File: src/rtl/mem_access.sv
// Memory stage: drives a req/ack data bus for byte/half/word loads and stores,
// stalls upstream while an access is outstanding, and reports misalignment/timeouts.
module mem_access #(
   parameter int unsigned TIMEOUT = 16
) (
   input  logic        i_clk,
   input  logic        i_rst,
   input  logic        i_valid,
   input  logic        i_memRead,
   input  logic        i_memWrite,
   input  logic [1:0]  i_size,
   input  logic        i_signed,
   input  logic [31:0] i_addr,
   input  logic [31:0] i_wdata,
   output logic        o_stall,
   output logic        o_done,
   output logic [31:0] o_rdata,
   output logic        o_addr_error,
   output logic        o_bus_error,
   output logic        o_dmem_req,
   output logic        o_dmem_we,
   output logic [31:0] o_dmem_addr,
   output logic [31:0] o_dmem_wdata,
   output logic [3:0]  o_dmem_be,
   input  logic        i_dmem_ack,
   input  logic [31:0] i_dmem_rdata
);

   typedef enum logic [1:0] {IDLE, BUSY, DONE} state_t;

   state_t      state_q, state_d;
   logic        req_q, req_d, we_q, we_d;
   logic [31:0] addr_q, addr_d, wdata_q, wdata_d, rdata_q, rdata_d;
   logic [3:0]  be_q, be_d;
   logic        addr_err_q, addr_err_d, bus_err_q, bus_err_d;
   logic [31:0] cnt_q, cnt_d;
   logic [1:0]  size_q, size_d, off_q, off_d;
   logic        signed_q, signed_d;

   logic        start, is_byte, is_half, misaligned;
   logic [3:0]  be_calc;
   logic [31:0] wdata_calc, load_fmt;
   logic [7:0]  lane_b;
   logic [15:0] lane_h;

   assign start      = i_valid & (i_memRead | i_memWrite);
   assign is_byte    = (i_size == 2'b00);
   assign is_half    = (i_size == 2'b01);
   assign misaligned = (is_half & i_addr[0]) | (!is_byte & !is_half & (i_addr[1:0] != 2'b00));

   // Big-endian lanes: offset 0 is bits 31:24.
   always_comb begin
      be_calc    = 4'b1111;
      wdata_calc = i_wdata;
      if (is_byte) begin
         be_calc    = 4'b1000 >> i_addr[1:0];
         wdata_calc = {4{i_wdata[7:0]}};
      end else if (is_half) begin
         be_calc    = i_addr[1] ? 4'b0011 : 4'b1100;
         wdata_calc = {2{i_wdata[15:0]}};
      end
   end

   always_comb begin
      case (off_q)
         2'd0:    lane_b = i_dmem_rdata[31:24];
         2'd1:    lane_b = i_dmem_rdata[23:16];
         2'd2:    lane_b = i_dmem_rdata[15:8];
         default: lane_b = i_dmem_rdata[7:0];
      endcase
      lane_h = off_q[1] ? i_dmem_rdata[15:0] : i_dmem_rdata[31:16];
      case (size_q)
         2'b00:   load_fmt = {{24{signed_q & lane_b[7]}}, lane_b};
         2'b01:   load_fmt = {{16{signed_q & lane_h[15]}}, lane_h};
         default: load_fmt = i_dmem_rdata;
      endcase
   end

   always_comb begin
      state_d    = state_q;
      req_d      = req_q;
      we_d       = we_q;
      addr_d     = addr_q;
      wdata_d    = wdata_q;
      be_d       = be_q;
      rdata_d    = rdata_q;
      addr_err_d = addr_err_q;
      bus_err_d  = bus_err_q;
      cnt_d      = cnt_q;
      size_d     = size_q;
      off_d      = off_q;
      signed_d   = signed_q;
      case (state_q)
         IDLE: begin
            if (start) begin
               if (misaligned) begin
                  addr_err_d = 1'b1;
                  state_d    = DONE;
               end else begin
                  req_d    = 1'b1;
                  we_d     = i_memWrite;
                  addr_d   = {i_addr[31:2], 2'b00};
                  wdata_d  = wdata_calc;
                  be_d     = be_calc;
                  size_d   = i_size;
                  off_d    = i_addr[1:0];
                  signed_d = i_signed;
                  cnt_d    = '0;
                  state_d  = BUSY;
               end
            end
         end
         BUSY: begin
            // An ack in the expiry cycle takes priority over the timeout.
            if (i_dmem_ack) begin
               req_d = 1'b0;
               if (!we_q) rdata_d = load_fmt;
               state_d = DONE;
            end else if ((TIMEOUT != 0) && (cnt_q == TIMEOUT - 1)) begin
               req_d     = 1'b0;
               bus_err_d = 1'b1;
               state_d   = DONE;
            end else begin
               cnt_d = cnt_q + 32'd1;
            end
         end
         DONE: begin
            addr_err_d = 1'b0;
            bus_err_d  = 1'b0;
            state_d    = IDLE;
         end
         default: state_d = IDLE;
      endcase
   end

   always_ff @(posedge i_clk) begin
      if (i_rst) begin
         state_q    <= IDLE;
         req_q      <= 1'b0;
         we_q       <= 1'b0;
         addr_q     <= '0;
         wdata_q    <= '0;
         be_q       <= '0;
         rdata_q    <= '0;
         addr_err_q <= 1'b0;
         bus_err_q  <= 1'b0;
         cnt_q      <= '0;
         size_q     <= '0;
         off_q      <= '0;
         signed_q   <= 1'b0;
      end else begin
         state_q    <= state_d;
         req_q      <= req_d;
         we_q       <= we_d;
         addr_q     <= addr_d;
         wdata_q    <= wdata_d;
         be_q       <= be_d;
         rdata_q    <= rdata_d;
         addr_err_q <= addr_err_d;
         bus_err_q  <= bus_err_d;
         cnt_q      <= cnt_d;
         size_q     <= size_d;
         off_q      <= off_d;
         signed_q   <= signed_d;
      end
   end

   assign o_stall      = ((state_q == IDLE) & start) | (state_q == BUSY);
   assign o_done       = (state_q == DONE);
   assign o_rdata      = rdata_q;
   assign o_addr_error = addr_err_q;
   assign o_bus_error  = bus_err_q;
   assign o_dmem_req   = req_q;
   assign o_dmem_we    = we_q;
   assign o_dmem_addr  = addr_q;
   assign o_dmem_wdata = wdata_q;
   assign o_dmem_be    = be_q;

endmodule

File: config.mk
export PLATFORM = ihp-sg13g2
export DESIGN_NAME = mem_access
export DESIGN_NICKNAME = d
export VERILOG_FILES = /design/src/rtl/mem_access.sv
export SDC_FILE = /design/constraint.sdc
export NUM_CORES = 1
export LEC_CHECK = 0
export BUFFER_PORTS_ARGS = -buffer_cell sg13g2_buf_2
export CORE_MARGIN = 20
export CORE_UTILIZATION = 54
export DETAILED_ROUTE_END_ITERATION = 12
export PLACE_DENSITY = 0.84
export SKIP_LAST_GASP = 1
export SYNTH_ARGS = -nofsm -noshare
export SYNTH_HDL_FRONTEND = slang
export SYNTH_SLANG_ARGS = --single-unit
File: constraint.sdc
create_clock -name i_clk -period 1.7 [get_ports i_clk]
set_clock_uncertainty 0.05 [all_clocks]
set_input_delay 0.085 -clock i_clk [delete_from_list [all_inputs] [get_ports i_clk]]
set_output_delay 0.085 -clock i_clk [all_outputs]
set_load 0.005 [all_outputs]
File: ihp-sg13g2_excerpts/config.mk
# Some lines of ihp-sg13g2/config.mk
# The design's config.mk overrides what is set with ?=.
export DONT_USE_CELLS += \
sg13g2_lgcp_1 \
sg13g2_sighold \
sg13g2_slgcp_1 \
sg13g2_dfrbp_2
export IO_PLACER_V ?= Metal2
export IO_PLACER_H ?= Metal3
export MIN_ROUTING_LAYER    ?= Metal2
export MAX_ROUTING_LAYER    ?= Metal5
File: ihp-sg13g2_excerpts/tech.lef
# Some lines of ihp-sg13g2/lef/sg13g2_tech.lef
LAYER Metal1
  TYPE ROUTING ;
  DIRECTION HORIZONTAL ;
  PITCH 0.42 ;
  WIDTH 0.16 ;
END Metal1
LAYER Metal2
  TYPE ROUTING ;
  DIRECTION VERTICAL ;
  PITCH 0.48 ;
  WIDTH 0.20 ;
END Metal2
LAYER Metal3
  TYPE ROUTING ;
  DIRECTION HORIZONTAL ;
  PITCH 0.42 ;
  WIDTH 0.20 ;
END Metal3
LAYER Metal4
  TYPE ROUTING ;
  DIRECTION VERTICAL ;
  PITCH 0.48 ;
  WIDTH 0.20 ;
END Metal4
LAYER Metal5
  TYPE ROUTING ;
  DIRECTION HORIZONTAL ;
  PITCH 0.42 ;
  WIDTH 0.20 ;
END Metal5
# Some lines of ihp-sg13g2/lef/sg13g2_stdcell.lef
SITE CoreSite
  CLASS CORE ;
  SIZE 0.48 BY 3.78 ;
END CoreSite
File: ihp-sg13g2_excerpts/setRC.tcl
# Some lines of ihp-sg13g2/setRC.tcl
# kohm/um and pF/um, for estimates until the routed wires are extracted.
set_layer_rc -layer Metal2 -resistance 2.53519E-03 -capacitance 1.69121E-04
set_layer_rc -layer Metal3 -resistance 1.54329E-03 -capacitance 1.82832E-04
set_layer_rc -layer Metal4 -resistance 6.31424E-04 -capacitance 1.66454E-04
set_layer_rc -layer Metal5 -resistance 6.84051E-04 -capacitance 8.57431E-05
set_wire_rc -signal -resistance 2.07259E-03 -capacitance 1.73072E-04
set_wire_rc -clock -resistance 2.48603E-03 -capacitance 1.44812E-04
File: ihp-sg13g2_excerpts/cells.lib
/* Excerpt of the cell library that the flow read, with its values unchanged. It holds, for a
   selection of cell families, the type with the most total area after synthesis (run 1). It also
   covers part of the worst setup path after synthesis (run 1). Delay tables are given for some arcs
   of that path. Other cells, attributes and tables are omitted. */
/* ihp-sg13g2/lib/sg13g2_stdcell_typ_1p20V_25C.lib */
library (sg13g2_stdcell_typ_1p20V_25C) {
  delay_model : table_lookup;
  capacitive_load_unit (1,pf);
  leakage_power_unit : "1pW";
  time_unit : "1ns";
  voltage_unit : "1V";
  nom_temperature : 25;
  nom_voltage : 1.2;
  operating_conditions (sg13g2_stdcell_typ_1p20V_25C) {
    process : 1;
    temperature : 25;
    voltage : 1.2;
  }
  lu_table_template (TIMING_DELAY_7x7ds1) {
    variable_1 : input_net_transition;
    variable_2 : total_output_net_capacitance;
  }
  cell (sg13g2_a21oi_1) {
    area : 9.072;
    cell_leakage_power : 114.477;
    pin (Y) {
      direction : "output";
      function : "!((A1*A2)+B1)";
    }
    pin (A1) {
      direction : "input";
      capacitance : 0.00301392;
    }
    pin (A2) {
      direction : "input";
      capacitance : 0.00304949;
    }
    pin (B1) {
      direction : "input";
      capacitance : 0.00287829;
    }
  }
  cell (sg13g2_dfrbpq_1) {
    area : 48.9888;
    cell_leakage_power : 510.516;
    pin (Q) {
      direction : "output";
      function : "IQ";
      timing () {
        related_pin : "CLK";
        timing_sense : non_unate;
        timing_type : rising_edge;
        cell_rise (TIMING_DELAY_7x7ds1) {
          index_1 ("0.0186, 0.0966, 0.174, 0.3294, 0.6408, 1.263, 2.5074");
          index_2 ("0.001, 0.0234, 0.039, 0.0648, 0.108, 0.18, 0.3");
          values ( \
            "0.156312, 0.221556, 0.264872, 0.336742, 0.456284, 0.655461, 0.98727", \
            "0.193883, 0.259702, 0.303134, 0.374646, 0.494267, 0.693571, 1.02603", \
            "0.219552, 0.28525, 0.328671, 0.400172, 0.519756, 0.718981, 1.05283", \
            "0.258003, 0.323679, 0.367198, 0.438686, 0.558207, 0.75734, 1.0894", \
            "0.313349, 0.378983, 0.422406, 0.494019, 0.613563, 0.812697, 1.14462", \
            "0.389671, 0.455303, 0.498808, 0.570266, 0.689911, 0.889149, 1.22102", \
            "0.492522, 0.55849, 0.601935, 0.673454, 0.793027, 0.992345, 1.32417" \
          );
        }
      }
    }
    pin (CLK) {
      direction : "input";
      capacitance : 0.00276968;
    }
    pin (D) {
      direction : "input";
      capacitance : 0.00141962;
    }
    pin (RESET_B) {
      direction : "input";
      capacitance : 0.00508666;
    }
    ff (IQ,IQN) {
      clear : "RESET_B'";
      clocked_on : "CLK";
      next_state : "D";
    }
  }
  cell (sg13g2_nand2_1) {
    area : 7.2576;
    cell_leakage_power : 81.2456;
    pin (Y) {
      direction : "output";
      function : "!(A*B)";
    }
    pin (A) {
      direction : "input";
      capacitance : 0.00288593;
    }
    pin (B) {
      direction : "input";
      capacitance : 0.00297812;
    }
  }
  cell (sg13g2_nand4_1) {
    area : 10.8864;
    pin (Y) {
      direction : "output";
      function : "!(A*B*C*D)";
      timing () {
        related_pin : "C";
        timing_sense : negative_unate;
        timing_type : combinational;
        cell_fall (TIMING_DELAY_7x7ds1) {
          index_1 ("0.0186, 0.0966, 0.174, 0.3294, 0.6408, 1.263, 2.5074");
          index_2 ("0.001, 0.0234, 0.039, 0.0648, 0.108, 0.18, 0.3");
          values ( \
            "0.0791897, 0.257114, 0.379621, 0.581898, 0.920276, 1.48483, 2.42468", \
            "0.10484, 0.287102, 0.410026, 0.612881, 0.951772, 1.51633, 2.45636", \
            "0.122763, 0.31317, 0.436788, 0.639716, 0.978718, 1.5433, 2.48382", \
            "0.149237, 0.359991, 0.487556, 0.692292, 1.03187, 1.59691, 2.53813", \
            "0.184844, 0.43981, 0.57861, 0.793643, 1.13878, 1.70466, 2.64554", \
            "0.231357, 0.56474, 0.728882, 0.968928, 1.3381, 1.91894, 2.86522", \
            "0.305536, 0.750595, 0.96008, 1.24848, 1.67121, 2.30329, 3.28792" \
          );
        }
      }
    }
    pin (A) {
      direction : "input";
      capacitance : 0.00287103;
    }
    pin (B) {
      direction : "input";
      capacitance : 0.00301034;
    }
    pin (C) {
      direction : "input";
      capacitance : 0.00302907;
    }
    pin (D) {
      direction : "input";
      capacitance : 0.00299934;
    }
  }
  cell (sg13g2_nor3_2) {
    area : 16.3296;
    pin (Y) {
      direction : "output";
      function : "!(A+B+C)";
      timing () {
        related_pin : "B";
        timing_sense : negative_unate;
        timing_type : combinational;
        cell_rise (TIMING_DELAY_7x7ds1) {
          index_1 ("0.0186, 0.0966, 0.174, 0.3294, 0.6408, 1.263, 2.5074");
          index_2 ("0.001, 0.0468, 0.078, 0.1296, 0.216, 0.36, 0.6");
          values ( \
            "0.0646975, 0.269395, 0.406645, 0.633352, 1.01275, 1.64505, 2.69874", \
            "0.0892436, 0.298488, 0.43628, 0.663492, 1.04352, 1.67575, 2.72967", \
            "0.103805, 0.324675, 0.46273, 0.689967, 1.07028, 1.70316, 2.75697", \
            "0.121817, 0.374676, 0.516109, 0.744561, 1.12484, 1.75806, 2.81241", \
            "0.144463, 0.459076, 0.61494, 0.853322, 1.23753, 1.87139, 2.92623", \
            "0.178861, 0.584793, 0.771326, 1.04058, 1.44919, 2.09473, 3.1501", \
            "0.233236, 0.762208, 1.00207, 1.33103, 1.8054, 2.50736, 3.5984" \
          );
        }
      }
    }
    pin (A) {
      direction : "input";
      capacitance : 0.00575969;
    }
    pin (B) {
      direction : "input";
      capacitance : 0.0057518;
    }
    pin (C) {
      direction : "input";
      capacitance : 0.00557185;
    }
  }
  cell (sg13g2_o21ai_1) {
    area : 9.072;
    cell_leakage_power : 126.64;
    pin (Y) {
      direction : "output";
      function : "!((A1+A2)*B1)";
    }
    pin (A1) {
      direction : "input";
      capacitance : 0.00337155;
    }
    pin (A2) {
      direction : "input";
      capacitance : 0.0033406;
    }
    pin (B1) {
      direction : "input";
      capacitance : 0.00320963;
    }
  }
}
The excerpt's cells in the synthesized netlist (run 1).
Cells by type: dfrbpq_1 (number 141, area of all instances 6907.4 sq um); a21oi_1 (number 125, area of all instances 1134.0 sq um); nand2_1 (number 149, area of all instances 1081.4 sq um); o21ai_1 (number 71, area of all instances 644.1 sq um); nand4_1 (number 7, area of all instances 76.2 sq um); nor3_2 (number 1, area of all instances 16.3 sq um); types not in the excerpt (29) (number 330, area of all instances 3359.4 sq um); total (number 824, area of all instances 13218.8 sq um).

Worst setup path after synthesis (run 1), arc by arc. OpenSTA, ideal clock, no wires.

Kind: reg2reg. Clock arrival at the launching flip-flop: 0.0000 ns.

Arcs: dfrbpq_1 (timing arc CLK to Q, transitions rise to rise, slew at the input 0.0000 ns, fanout 1, output load 0.0087 pF, cell delay 0.1698 ns); buf_8 (timing arc A to X, transitions rise to rise, slew at the input 0.0467 ns, fanout 7, output load 0.0229 pF, cell delay 0.0781 ns); and4_1 (timing arc A to X, transitions rise to rise, slew at the input 0.0262 ns, fanout 1, output load 0.0087 pF, cell delay 0.1452 ns); buf_8 (timing arc A to X, transitions rise to rise, slew at the input 0.0610 ns, fanout 5, output load 0.0146 pF, cell delay 0.0818 ns); nand4_1 (timing arc C to Y, transitions rise to fall, slew at the input 0.0229 ns, fanout 5, output load 0.0138 pF, cell delay 0.1823 ns); or4_1 (timing arc A to X, transitions fall to fall, slew at the input 0.1872 ns, fanout 2, output load 0.0060 pF, cell delay 0.2535 ns); buf_4 (timing arc A to X, transitions fall to fall, slew at the input 0.0528 ns, fanout 10, output load 0.0364 pF, cell delay 0.1036 ns); nor3_2 (timing arc B to Y, transitions fall to rise, slew at the input 0.0430 ns, fanout 1, output load 0.0051 pF, cell delay 0.0908 ns); mux2_1 (timing arc S to X, transitions rise to fall, slew at the input 0.0810 ns, fanout 1, output load 0.0028 pF, cell delay 0.1707 ns); nor2_1 (timing arc B to Y, transitions fall to rise, slew at the input 0.0355 ns, fanout 1, output load 0.0014 pF, cell delay 0.0429 ns).

Data arrival time: 1.3187 ns. Required time: 1.5280 ns. Setup slack: 0.2093 ns.

==> results.toml, run 1 <==
[placement]
dp_hpwl_um = 24700
port_buffers = 208
dp.cells = 1192
gp_congestion = 0.617

[drt]
drt_wl_total_um = 43400
wl_per_cell_um = 31.8
route.vias.total = 8623
ant_nets = 0
drc = 0
drt_pass1_iterations = 5
routed_via_density = 6.32
initialDrtViolationCount = 865

[final_layout]
fin_nets = 1459
final_cells = 1365
multiInputGateArea_um2 = 5630
antenna_cells = 0
syn_to_final_growth_pct = 48.4
regArea_um2 = 6910
drive_gt1_share_pct = 19.9
n_fill_cell = 737
post-route-util_pct = 83.2

[timing]
final-setup-viol-count = 0
hold_viol = 0
tightest_slew_ps = 432
rsz0062_at_grt = "false"
drv_fanout = 1
fmax_mhz = 612
fin_tns_setup_ps = 0
finalCriticalPeriod_ps = 1630
maxSlewViolCount = 0
slew_headroom_pct = 82.8
fin_crit_sh_pct = 96.1

[global_route]
grt_pass1_vias = 8192
grt_pass1_wl_um = 63100
grt_max_degree = 17
grt_usage_pct = 14.5
overflow = 0
grt_antenna_before_repair = 0

[critical_path]
arrival_ps = 1820
crit_chain = "and4_1 > nand4_1 > or4_1 > buf_2 > nor4_2 > xnor2_1 > nor2_1"
cp_slowest_cell = "or4_1"
start_kind = "flip-flop"
cp_max_fo = 6
cp_num_buf_inv = 1
worstPathRequired_ps = 1890
crit_type = "flip-flop to flip-flop"
cpLargestDelayFamily = "simple AND/OR/NAND/NOR gates"
cpPeakStageDelay_ps = 320
endpoint_kind = "flip-flop"

[power_and_ir_drop]
intPower_mw = 7.90
combPwrFrac_pct = 9.2
switching_share_pct = 18.6
totalPowerFinal_mw = 9.70
p_per_area_nw_per_um2 = 494
p_seq_share_pct = 48.7
ir_worst_vdd_mv = 10.4
power.clock.fraction_pct = 42.0
switching_power_mw = 1.80
p_leak_nw = 442

[synth]
synth_top_area_share_pct = 52.3
syn_avg_cell_area_um2 = 16.0
synth_area_um2 = 13200
synth_most_common_cell = "nand2_1"
synth.distinct_cells = 35
yosys.area.top_type = "dfrbpq_1"
synth-seq-cells = 141
ys_warn_count = 1
yosys_most_used_dff = "dfrbpq_1"
synthCells = 824
synth_top_cells_by_count = "nand2_1, dfrbpq_1, a21oi_1, nor2_1, o21ai_1"
synth_area_leaders = "dfrbpq_1, a21oi_1, nand2_1, o21ai_1, nor2_1"
seq_area_frac_synth_pct = 52.3

[run_status]
status = "finished, violations left"
violations = "fanout limit"

[cts]
insertion_delay_ps = 370
cts.path.max_buffers = 3
tritoncts = "done"
clock-sinks = 141
cts_inserted_buffers = 49
cts_root_buffer = "buf_8"
cts_max_level = 5
clkTransAtPathRegs_ps = 30

[worst_hold_path]
worstHoldPathType = "primary input to flip-flop"

[floorplanning]
die_h_um = 196
die_area_um2 = 38600
initial_utilization_pct = 56.0
num_rows = 40
fp.coreArea_um2 = 23600
taps = 0
ios = 211
die_width_um = 196

[job]
max_cap_viol_count = 0
## power groups by stage
stage          logic, mW  registers (mW)  clock network, mW
2_1_floorplan      0.334            4.74                  0
3_5_place_dp       0.637            4.75                  0
4_1_cts            0.801            4.72               4.02
3_3_place_gp       0.623            4.75                  0
5_1_grt            0.948            4.73               4.24
6_report           0.894            4.73               4.08
## stage by stage
| stage | setup slack, ps | area, µm² | hold slack (ps) |
|---|---|---|---|
| final | 67.1 | 19600 | 32.0 |
| after global routing | 2.33 | 19600 | 18.5 |
| after CTS | 32.9 | 19600 | 4.76 |
| after detailed placement | 91.0 | 16200 | 207 |
| after global placement | 159 | 16200 | 205 |
| after floorplan | 209 | 14200 | 141 |
## per-layer routing
metal / track usage, % / wire (µm) / vias up
Metal5: 0 / 136 / -
Metal4: 3.48 / 5300 / 32
Metal2: 37.8 / 21300 / 4017
Metal1: - / - / 3898
Metal3: 19.5 / 16600 / 676
## placed cells by master (no fill, tap or decap), types with 7 or more instances in the layout
| cell | netlist | final |
|---|---|---|
| tiehi | 1 | 141 |
| buf_8 | 2 | 34 |
| a22oi_1 | 23 | 23 |
| dlygate4sd3_1 | 0 | 108 |
| inv_1 | 22 | 35 |
| nor4_1 | 10 | 9 |
| mux4_1 | 8 | 8 |
| nor3_1 | 27 | 27 |
| mux2_1 | 18 | 18 |
| o21ai_1 | 71 | 71 |
| or4_1 | 7 | 7 |
| buf_2 | 5 | 216 |
| buf_16 | 0 | 16 |
| nand4_1 | 7 | 7 |
| nor2b_1 | 15 | 15 |
| nand3_1 | 11 | 11 |
| dfrbpq_1 | 141 | 141 |
| buf_1 | 60 | 82 |
| a21oi_1 | 125 | 125 |
| or3_1 | 7 | 7 |
| nor2_1 | 71 | 71 |
| nand2_1 | 149 | 149 |
| or2_1 | 8 | 8 |
## cells by family after synthesis
logic type             count (synthesis)  synth area share, %
AO/OA/AOI/OAI                        226                 16.0
XOR/XNOR                               9                0.988
buffers and inverters                 91                 5.12
flip-flops                           141                 52.3
multiplexers                          26                 4.78
other                                  2                0.110
AND/OR/NAND/NOR                      329                 20.7
## final timing paths
check	start	endpoint	slack (ps)	cells after the start
min	i_dmem_rdata[4]	o_rdata[4]$_SDFFE_PP0P_	30	5
min reg2reg	signed_q$_SDFFE_PP0P_	signed_q$_SDFFE_PP0P_	250	2
max reg2reg	cnt_q[1]$_SDFFE_PP0P_	cnt_q[31]$_SDFFE_PP0P_	70	7
max	cnt_q[1]$_SDFFE_PP0P_	cnt_q[31]$_SDFFE_PP0P_	70	7
## registers in the layout, summed over array words and instances, names as in the netlist
register	flops
o_addr_error	1
off_q	2
o_bus_error	1
o_dmem_req	1
o_dmem_we	1
cnt_q	32
o_dmem_wdata	32
o_dmem_be	4
state_q	2
o_dmem_addr	30
signed_q	1
size_q	2
o_rdata	32
## worst min-delay path, delay by kind of cell
kind                   cells  cell delay, ps
AOI/OAI and AO/OA          3             220
buffers and inverters      1              70
and+or+nand+nor            1              30
## repair_timing
action	4_1_cts	5_1_grt
endpoints found under the setup margin	0	18
gates resized for setup	0	4
hold buffers	108	0
hold endpoints to repair	103	0
setup buffers	0	3
## final cells by class
type,count,area share (%)
clock buffer,49,7.67
clock inverter,13,0.361
inverter,22,0.611
multi-input combinational,590,28.7
sequential,141,35.2
tie,143,5.29
timing repair buffer,407,22.1
No activity file was read; power rests on OpenSTA's default activity.
==> run 2, diff against run 1 <==
- ABC_AREA: default -> 1
- CORE_UTILIZATION: 54 -> 53
==> results.toml, run 2 <==
[timing]
final-setup-viol-count = 10
hold_viol = 0
slew_headroom_pct = 84.7
tightest_slew_ps = 383
fin_crit_sh_pct = 114
maxSlewViolCount = 0
setup_ws_ps = -240
fmax_mhz = 515
finalCriticalPeriod_ps = 1940
drv_fanout = 1
rsz0062_at_grt = "true"

[critical_path]
endpoint_kind = "flip-flop"
cp_slowest_cell = "dfrbpq_2"
worstPathRequired_ps = 1890
path_common_cell = "buf_1"
start_kind = "flip-flop"
cpLargestDelayFamily = "buffers and inverters"
cp_num_buf_inv = 13
crit_type = "flip-flop to flip-flop"
cp_max_fo = 3
crit_chain = "nand2_2 > nor2_2 > buf_1 > nand2_1 > nor4_2 > buf_1 > buf_1 > buf_1 > buf_1 > buf_1 > buf_1 > buf_1 > buf_1 > buf_1 > buf_1 > buf_1 > buf_1 > a21oi_1 > nor3_1"
cpPeakStageDelay_ps = 190
arrival_ps = 2130

[global_route]
grt.metal4_usage_pct = 1.35
grt_antenna_before_repair = 0
grt_use_metal3_pct = 19.3
grt_max_degree = 17
groute.layer.metal2.usage_pct = 37.1
grt_pass1_vias = 8143
grt_busiest_layer = "Metal2"
grt_pass1_wl_um = 60200
grt_usage_pct = 13.9
overflow = 0

[worst_hold_path]
worstHoldPathType = "primary input to flip-flop"

[cts]
cts_root_buffer = "buf_8"
insertion_delay_ps = 370
clkTransAtPathRegs_ps = 30
cts_inserted_buffers = 49
tritoncts = "done"
cts.path.max_buffers = 3
clock-sinks = 141
cts_max_level = 5

[run_status]
violations = "fanout limit, setup timing"
status = "finished, violations left"

[drt]
drt_pass1_iterations = 5
routed_via_density = 6.07
ant_nets = 0
drt_wl_total_um = 40700
route.vias.total = 8539
initialDrtViolationCount = 817
wl_per_cell_um = 28.9
drc = 0

[final_layout]
syn_to_final_growth_pct = 53.6
final_cells = 1407
antenna_cells = 0
drive_gt1_share_pct = 20.7
fin_nets = 1501
layout_commonest_cell = "buf_2"
layout_common_cells = "buf_2, inv_1, tiehi, dfrbpq_1, buf_1"

[power_and_ir_drop]
switching_power_mw = 1.80
p_leak_nw = 429
switching_share_pct = 18.5
power.clock.fraction_pct = 41.9
ir_worst_vdd_mv = 13.2
p_seq_share_pct = 49.1
intPower_mw = 7.91
combPwrFrac_pct = 9.0
p_per_area_nw_per_um2 = 500

[floorplanning]
ios = 211
taps = 0
die_width_um = 194
num_rows = 40
fp.coreArea_um2 = 23300
die_h_um = 194
initial_utilization_pct = 54.3
die_area_um2 = 37800

[synth]
syn_avg_cell_area_um2 = 15.4
synth_top_area_share_pct = 54.6
synthCells = 819
synth_area_leaders = "dfrbpq_1, a221oi_1, a21oi_1, nand2_1, o21ai_1"
synth.distinct_cells = 28
yosys.area.top_type = "dfrbpq_1"
synth_area_um2 = 12600
seq_area_frac_synth_pct = 54.6
synth-seq-cells = 141
synth_top_cells_by_count = "dfrbpq_1, inv_1, nand2_1, a21oi_1, o21ai_1"
ys_warn_count = 1
synth_most_common_cell = "dfrbpq_1"
yosys_most_used_dff = "dfrbpq_1"

[placement]
port_buffers = 208
dp.cells = 1210
gp_congestion = 0.634
pre_cts_ws_ps = -53.7
dp_hpwl_um = 25300

[job]
max_cap_viol_count = 0
==> run 2: changes by cell type after synthesis, sizes merged, moves of 8 or more <==
cell	change
buf	-18
o21ai	+15
a21oi	-33
a221oi	+59
mux4	-8
mux2	-17
inv	+111
nand2	-33
nor2	-26
==> run 2: cells by family after synthesis <==
| logic type | share of synthesized area, % |
|---|---|
| AOI/OAI and AO/OA | 21.4 |
| muxes | 0.143 |
| DFF | 54.6 |
| and+or+nand+nor | 15.1 |
| other | 0.115 |
| buffers and inverters | 8.66 |
==> run 2: stage by stage <==
stage	util, %	setup TNS [ps]	hold slack [ps]	instance area (µm²)	power (mW)
3_5_place_dp	68.2	-143	202	15900	5.43
4_1_cts	82.3	-109	4.07	19200	9.60
2_1_floorplan	-	-156	135	13700	5.09
5_1_grt	83.4	-3270	14.1	19400	9.97
6_report	83.4	-1260	17.7	19400	9.71
3_3_place_gp	68.2	0	198	15900	5.41
==> run 2: layout make-up <==
type	count	area (µm²)
Sequential cell	141	6910
Multi-Input combinational cell	492	4680
Timing Repair Buffer	436	4490
Fill cell	755	3870
Clock buffer	49	1500
Tie cell	143	1040
Inverter	133	731
Clock inverter	13	70.8
==> run 2: path summary, 6_finish.rpt <==
kind                            slack [ps]                startpoint                        to  cells past startpoint
worst max-delay path                  -240     cnt_q[2]$_SDFFE_PP0P_    cnt_q[25]$_SDFFE_PP0P_                     19
worst min-delay path                    20          i_dmem_rdata[15]  o_rdata[15]$_SDFFE_PP0P_                      5
worst max register to register        -240     cnt_q[2]$_SDFFE_PP0P_    cnt_q[25]$_SDFFE_PP0P_                     19
worst min register to register         250  o_rdata[22]$_SDFFE_PP0P_  o_rdata[22]$_SDFFE_PP0P_                      2
==> run 2: timing repair <==
action | 4_1_cts | 5_1_grt
gates cloned | 0 | 0
hold buffers | 101 | 0
endpoints found under the setup margin | 3 | 43
endpoints found under the hold margin | 100 | 0
resized for setup | 3 | 17
setup buffers | 7 | 27
pin swaps | 1 | 9
==> run 2: power by group through the flow <==
stage               combinational (mW)  clock [mW]  sequential [mW]
finish                           0.873        4.07             4.77
global route                     0.940        4.25             4.77
CTS                              0.801        4.04             4.76
detailed placement               0.642           0             4.79
global placement                 0.626           0             4.79
floorplan                        0.311           0             4.78
==> run 2: tightest hold or removal path: stages <==
cell and delay [ps]:
buf_2 70, nand2_1 50, inv_1 30, nor3_1 40
a221oi_1 90
==> run 2: layer usage <==
| metal | wire [µm] | vias to the layer above |
|---|---|---|
| Metal1 | - | 3928 |
| Metal2 | 20400 | 3992 |
| Metal5 | 49 | - |
| Metal3 | 16100 | 610 |
| Metal4 | 4160 | 9 |
==> run 3, diff against run 2 <==
- ABC_AREA: 1 -> default
- CORE_UTILIZATION: 53 -> 54
- HOLD_SLACK_MARGIN: default -> 0.08
==> results.toml, run 3 (synthesis gave the netlist of run 1 again) <==
[run_status]
status = "finished, violations left"
violations = "fanout limit"

[worst_hold_path]
hold_depth = 4
min-delay-start = "i_addr[29]"
min_to = "o_dmem_addr[29]$_SDFFE_PP0P_"
worstHoldPathType = "primary input to flip-flop"

[placement]
port_buffers = 208
gp_congestion = 0.617
place_area_um2 = 16200
dp.cells = 1192
pre_cts_ws_ps = 91.0
dp_hpwl_um = 24700

[global_route]
grt_pass1_wl_um = 65700
grt_usage_pct = 15.1
grt_max_degree = 17
grt_antenna_before_repair = 0
grt_pass1_vias = 8356
overflow = 0

[drt]
ant_nets = 0
drc = 0
drt_wl_total_um = 45100
route.vias.total = 8893
wl_per_cell_um = 32.7
metal4_length_um = 6140
dr.max_layer_used = "Metal5"
drt_pass1_iterations = 5
routed_via_density = 6.45
metal3_wirelength_um = 17300
drt-metal2-wl_um = 21400
initialDrtViolationCount = 903

[critical_path]
reg2reg_from = "state_q[0]$_SDFFE_PP0P_"
r2r_cells = 7
arrival_ps = 1820
path_common_cell = "buf_2"
crit_type = "primary input to flip-flop"
endpoint_kind = "flip-flop"
cp_max_fo = 8
r2r-end = "signed_q$_SDFFE_PP0P_"
crit_chain = "buf_2 > dlygate4sd3_1 > buf_2 > buf_2 > buf_2 > nand2_1 > o21ai_1 > dlygate4sd3_1 > nand2_1 > a21oi_1"
start_kind = "primary input"
cpPeakStageDelay_ps = 430
r2r_setup_slack_ps = 80
cp_slowest_cell = "dlygate4sd3_1"
worstPathRequired_ps = 1890

[cts]
clock-sinks = 141
tritoncts = "done"
cts_root_buffer = "buf_8"
cts.path.max_buffers = 3
cts_max_level = 5
insertion_delay_ps = 360
cts_inserted_buffers = 49
clkTransAtPathRegs_ps = 30

[floorplanning]
taps = 0
initial_utilization_pct = 56.0
die_area_um2 = 38600
die_width_um = 196
die_h_um = 196
ios = 211
num_rows = 40
fp.coreArea_um2 = 23600

[final_layout]
antenna_cells = 0
layout_common_cells = "buf_2, nand2_1, dfrbpq_1, tiehi, a21oi_1"
final_cells = 1379
layout_commonest_cell = "buf_2"
post-route-util_pct = 84.2
drive_gt1_share_pct = 20.2
final_cell_area_um2 = 19900
fin_nets = 1473
syn_to_final_growth_pct = 50.2
n_fill_cell = 710

[power_and_ir_drop]
p_leak_nw = 435
ir_worst_vdd_mv = 10.6
p_per_area_nw_per_um2 = 491
totalPowerFinal_mw = 9.75

[timing]
fmax_mhz = 614
slew_headroom_pct = 81.7
fin_tns_setup_ps = 0
setup_ws_ps = 70.5
rsz0062_at_grt = "true"
hold_ws_ps = 222
finalCriticalPeriod_ps = 1630
final-setup-viol-count = 0
maxSlewViolCount = 0
drv_fanout = 1
fin_crit_sh_pct = 95.9
tightest_slew_ps = 459
hold_viol = 0

[job]
max_cap_viol_count = 0
-- run 3: cell type report --
cell class,count,area [µm²],area share (%)
Timing Repair Buffer,421,4580,23.1
Tie cell,143,1040,5.23
Clock buffer,49,1500,7.57
Clock inverter,13,70.8,0.356
Sequential cell,141,6910,34.8
Inverter,22,120,0.603
Multi-Input combinational cell,590,5630,28.4
-- run 3: repair_timing --
item / 4_1_cts / 5_1_grt
setup endpoints to repair: 0 / 33
gates resized for setup: 0 / 13
setup buffers: 0 / 3
hold buffers: 122 / 0
endpoints found under the hold margin: 112 / 0
-- run 3: worst max-delay path by stage --
stage	startpoint	to	slack (ps)	cells past startpoint
floorplan	cnt_q[7]$_SDFFE_PP0P_	cnt_q[28]$_SDFFE_PP0P_	210	9
global placement	cnt_q[8]$_SDFFE_PP0P_	cnt_q[31]$_SDFFE_PP0P_	160	7
detailed placement	cnt_q[12]$_SDFFE_PP0P_	cnt_q[13]$_SDFFE_PP0P_	90	8
CTS	state_q[0]$_SDFFE_PP0P_	off_q[0]$_SDFFE_PP0P_	30	7
global route	cnt_q[5]$_SDFFE_PP0P_	state_q[1]$_SDFFE_PP0P_	-20	7
finish	i_size[1]	o_dmem_wdata[27]$_SDFFE_PP0P_	70	10
-- run 3: where the power goes --
part	switching (mW)	internal, mW
sequential	0.0639	4.67
clock	1.28	2.81
combinational	0.486	0.444
total	1.83	7.92
-- run 3: critical path: cells and delay by family --
family          cells  cell delay, ps
compound gates      2             140
buf+inv             6            1410
simple gates        2             170
-- run 3: per-layer routing --
| metal | GRT usage, % | vias up |
|---|---|---|
| Metal3 | 20.2 | 830 |
| Metal4 | 3.29 | 28 |
| Metal2 | 39.6 | 4120 |
| Metal5 | 0 | - |
| Metal1 | - | 3915 |
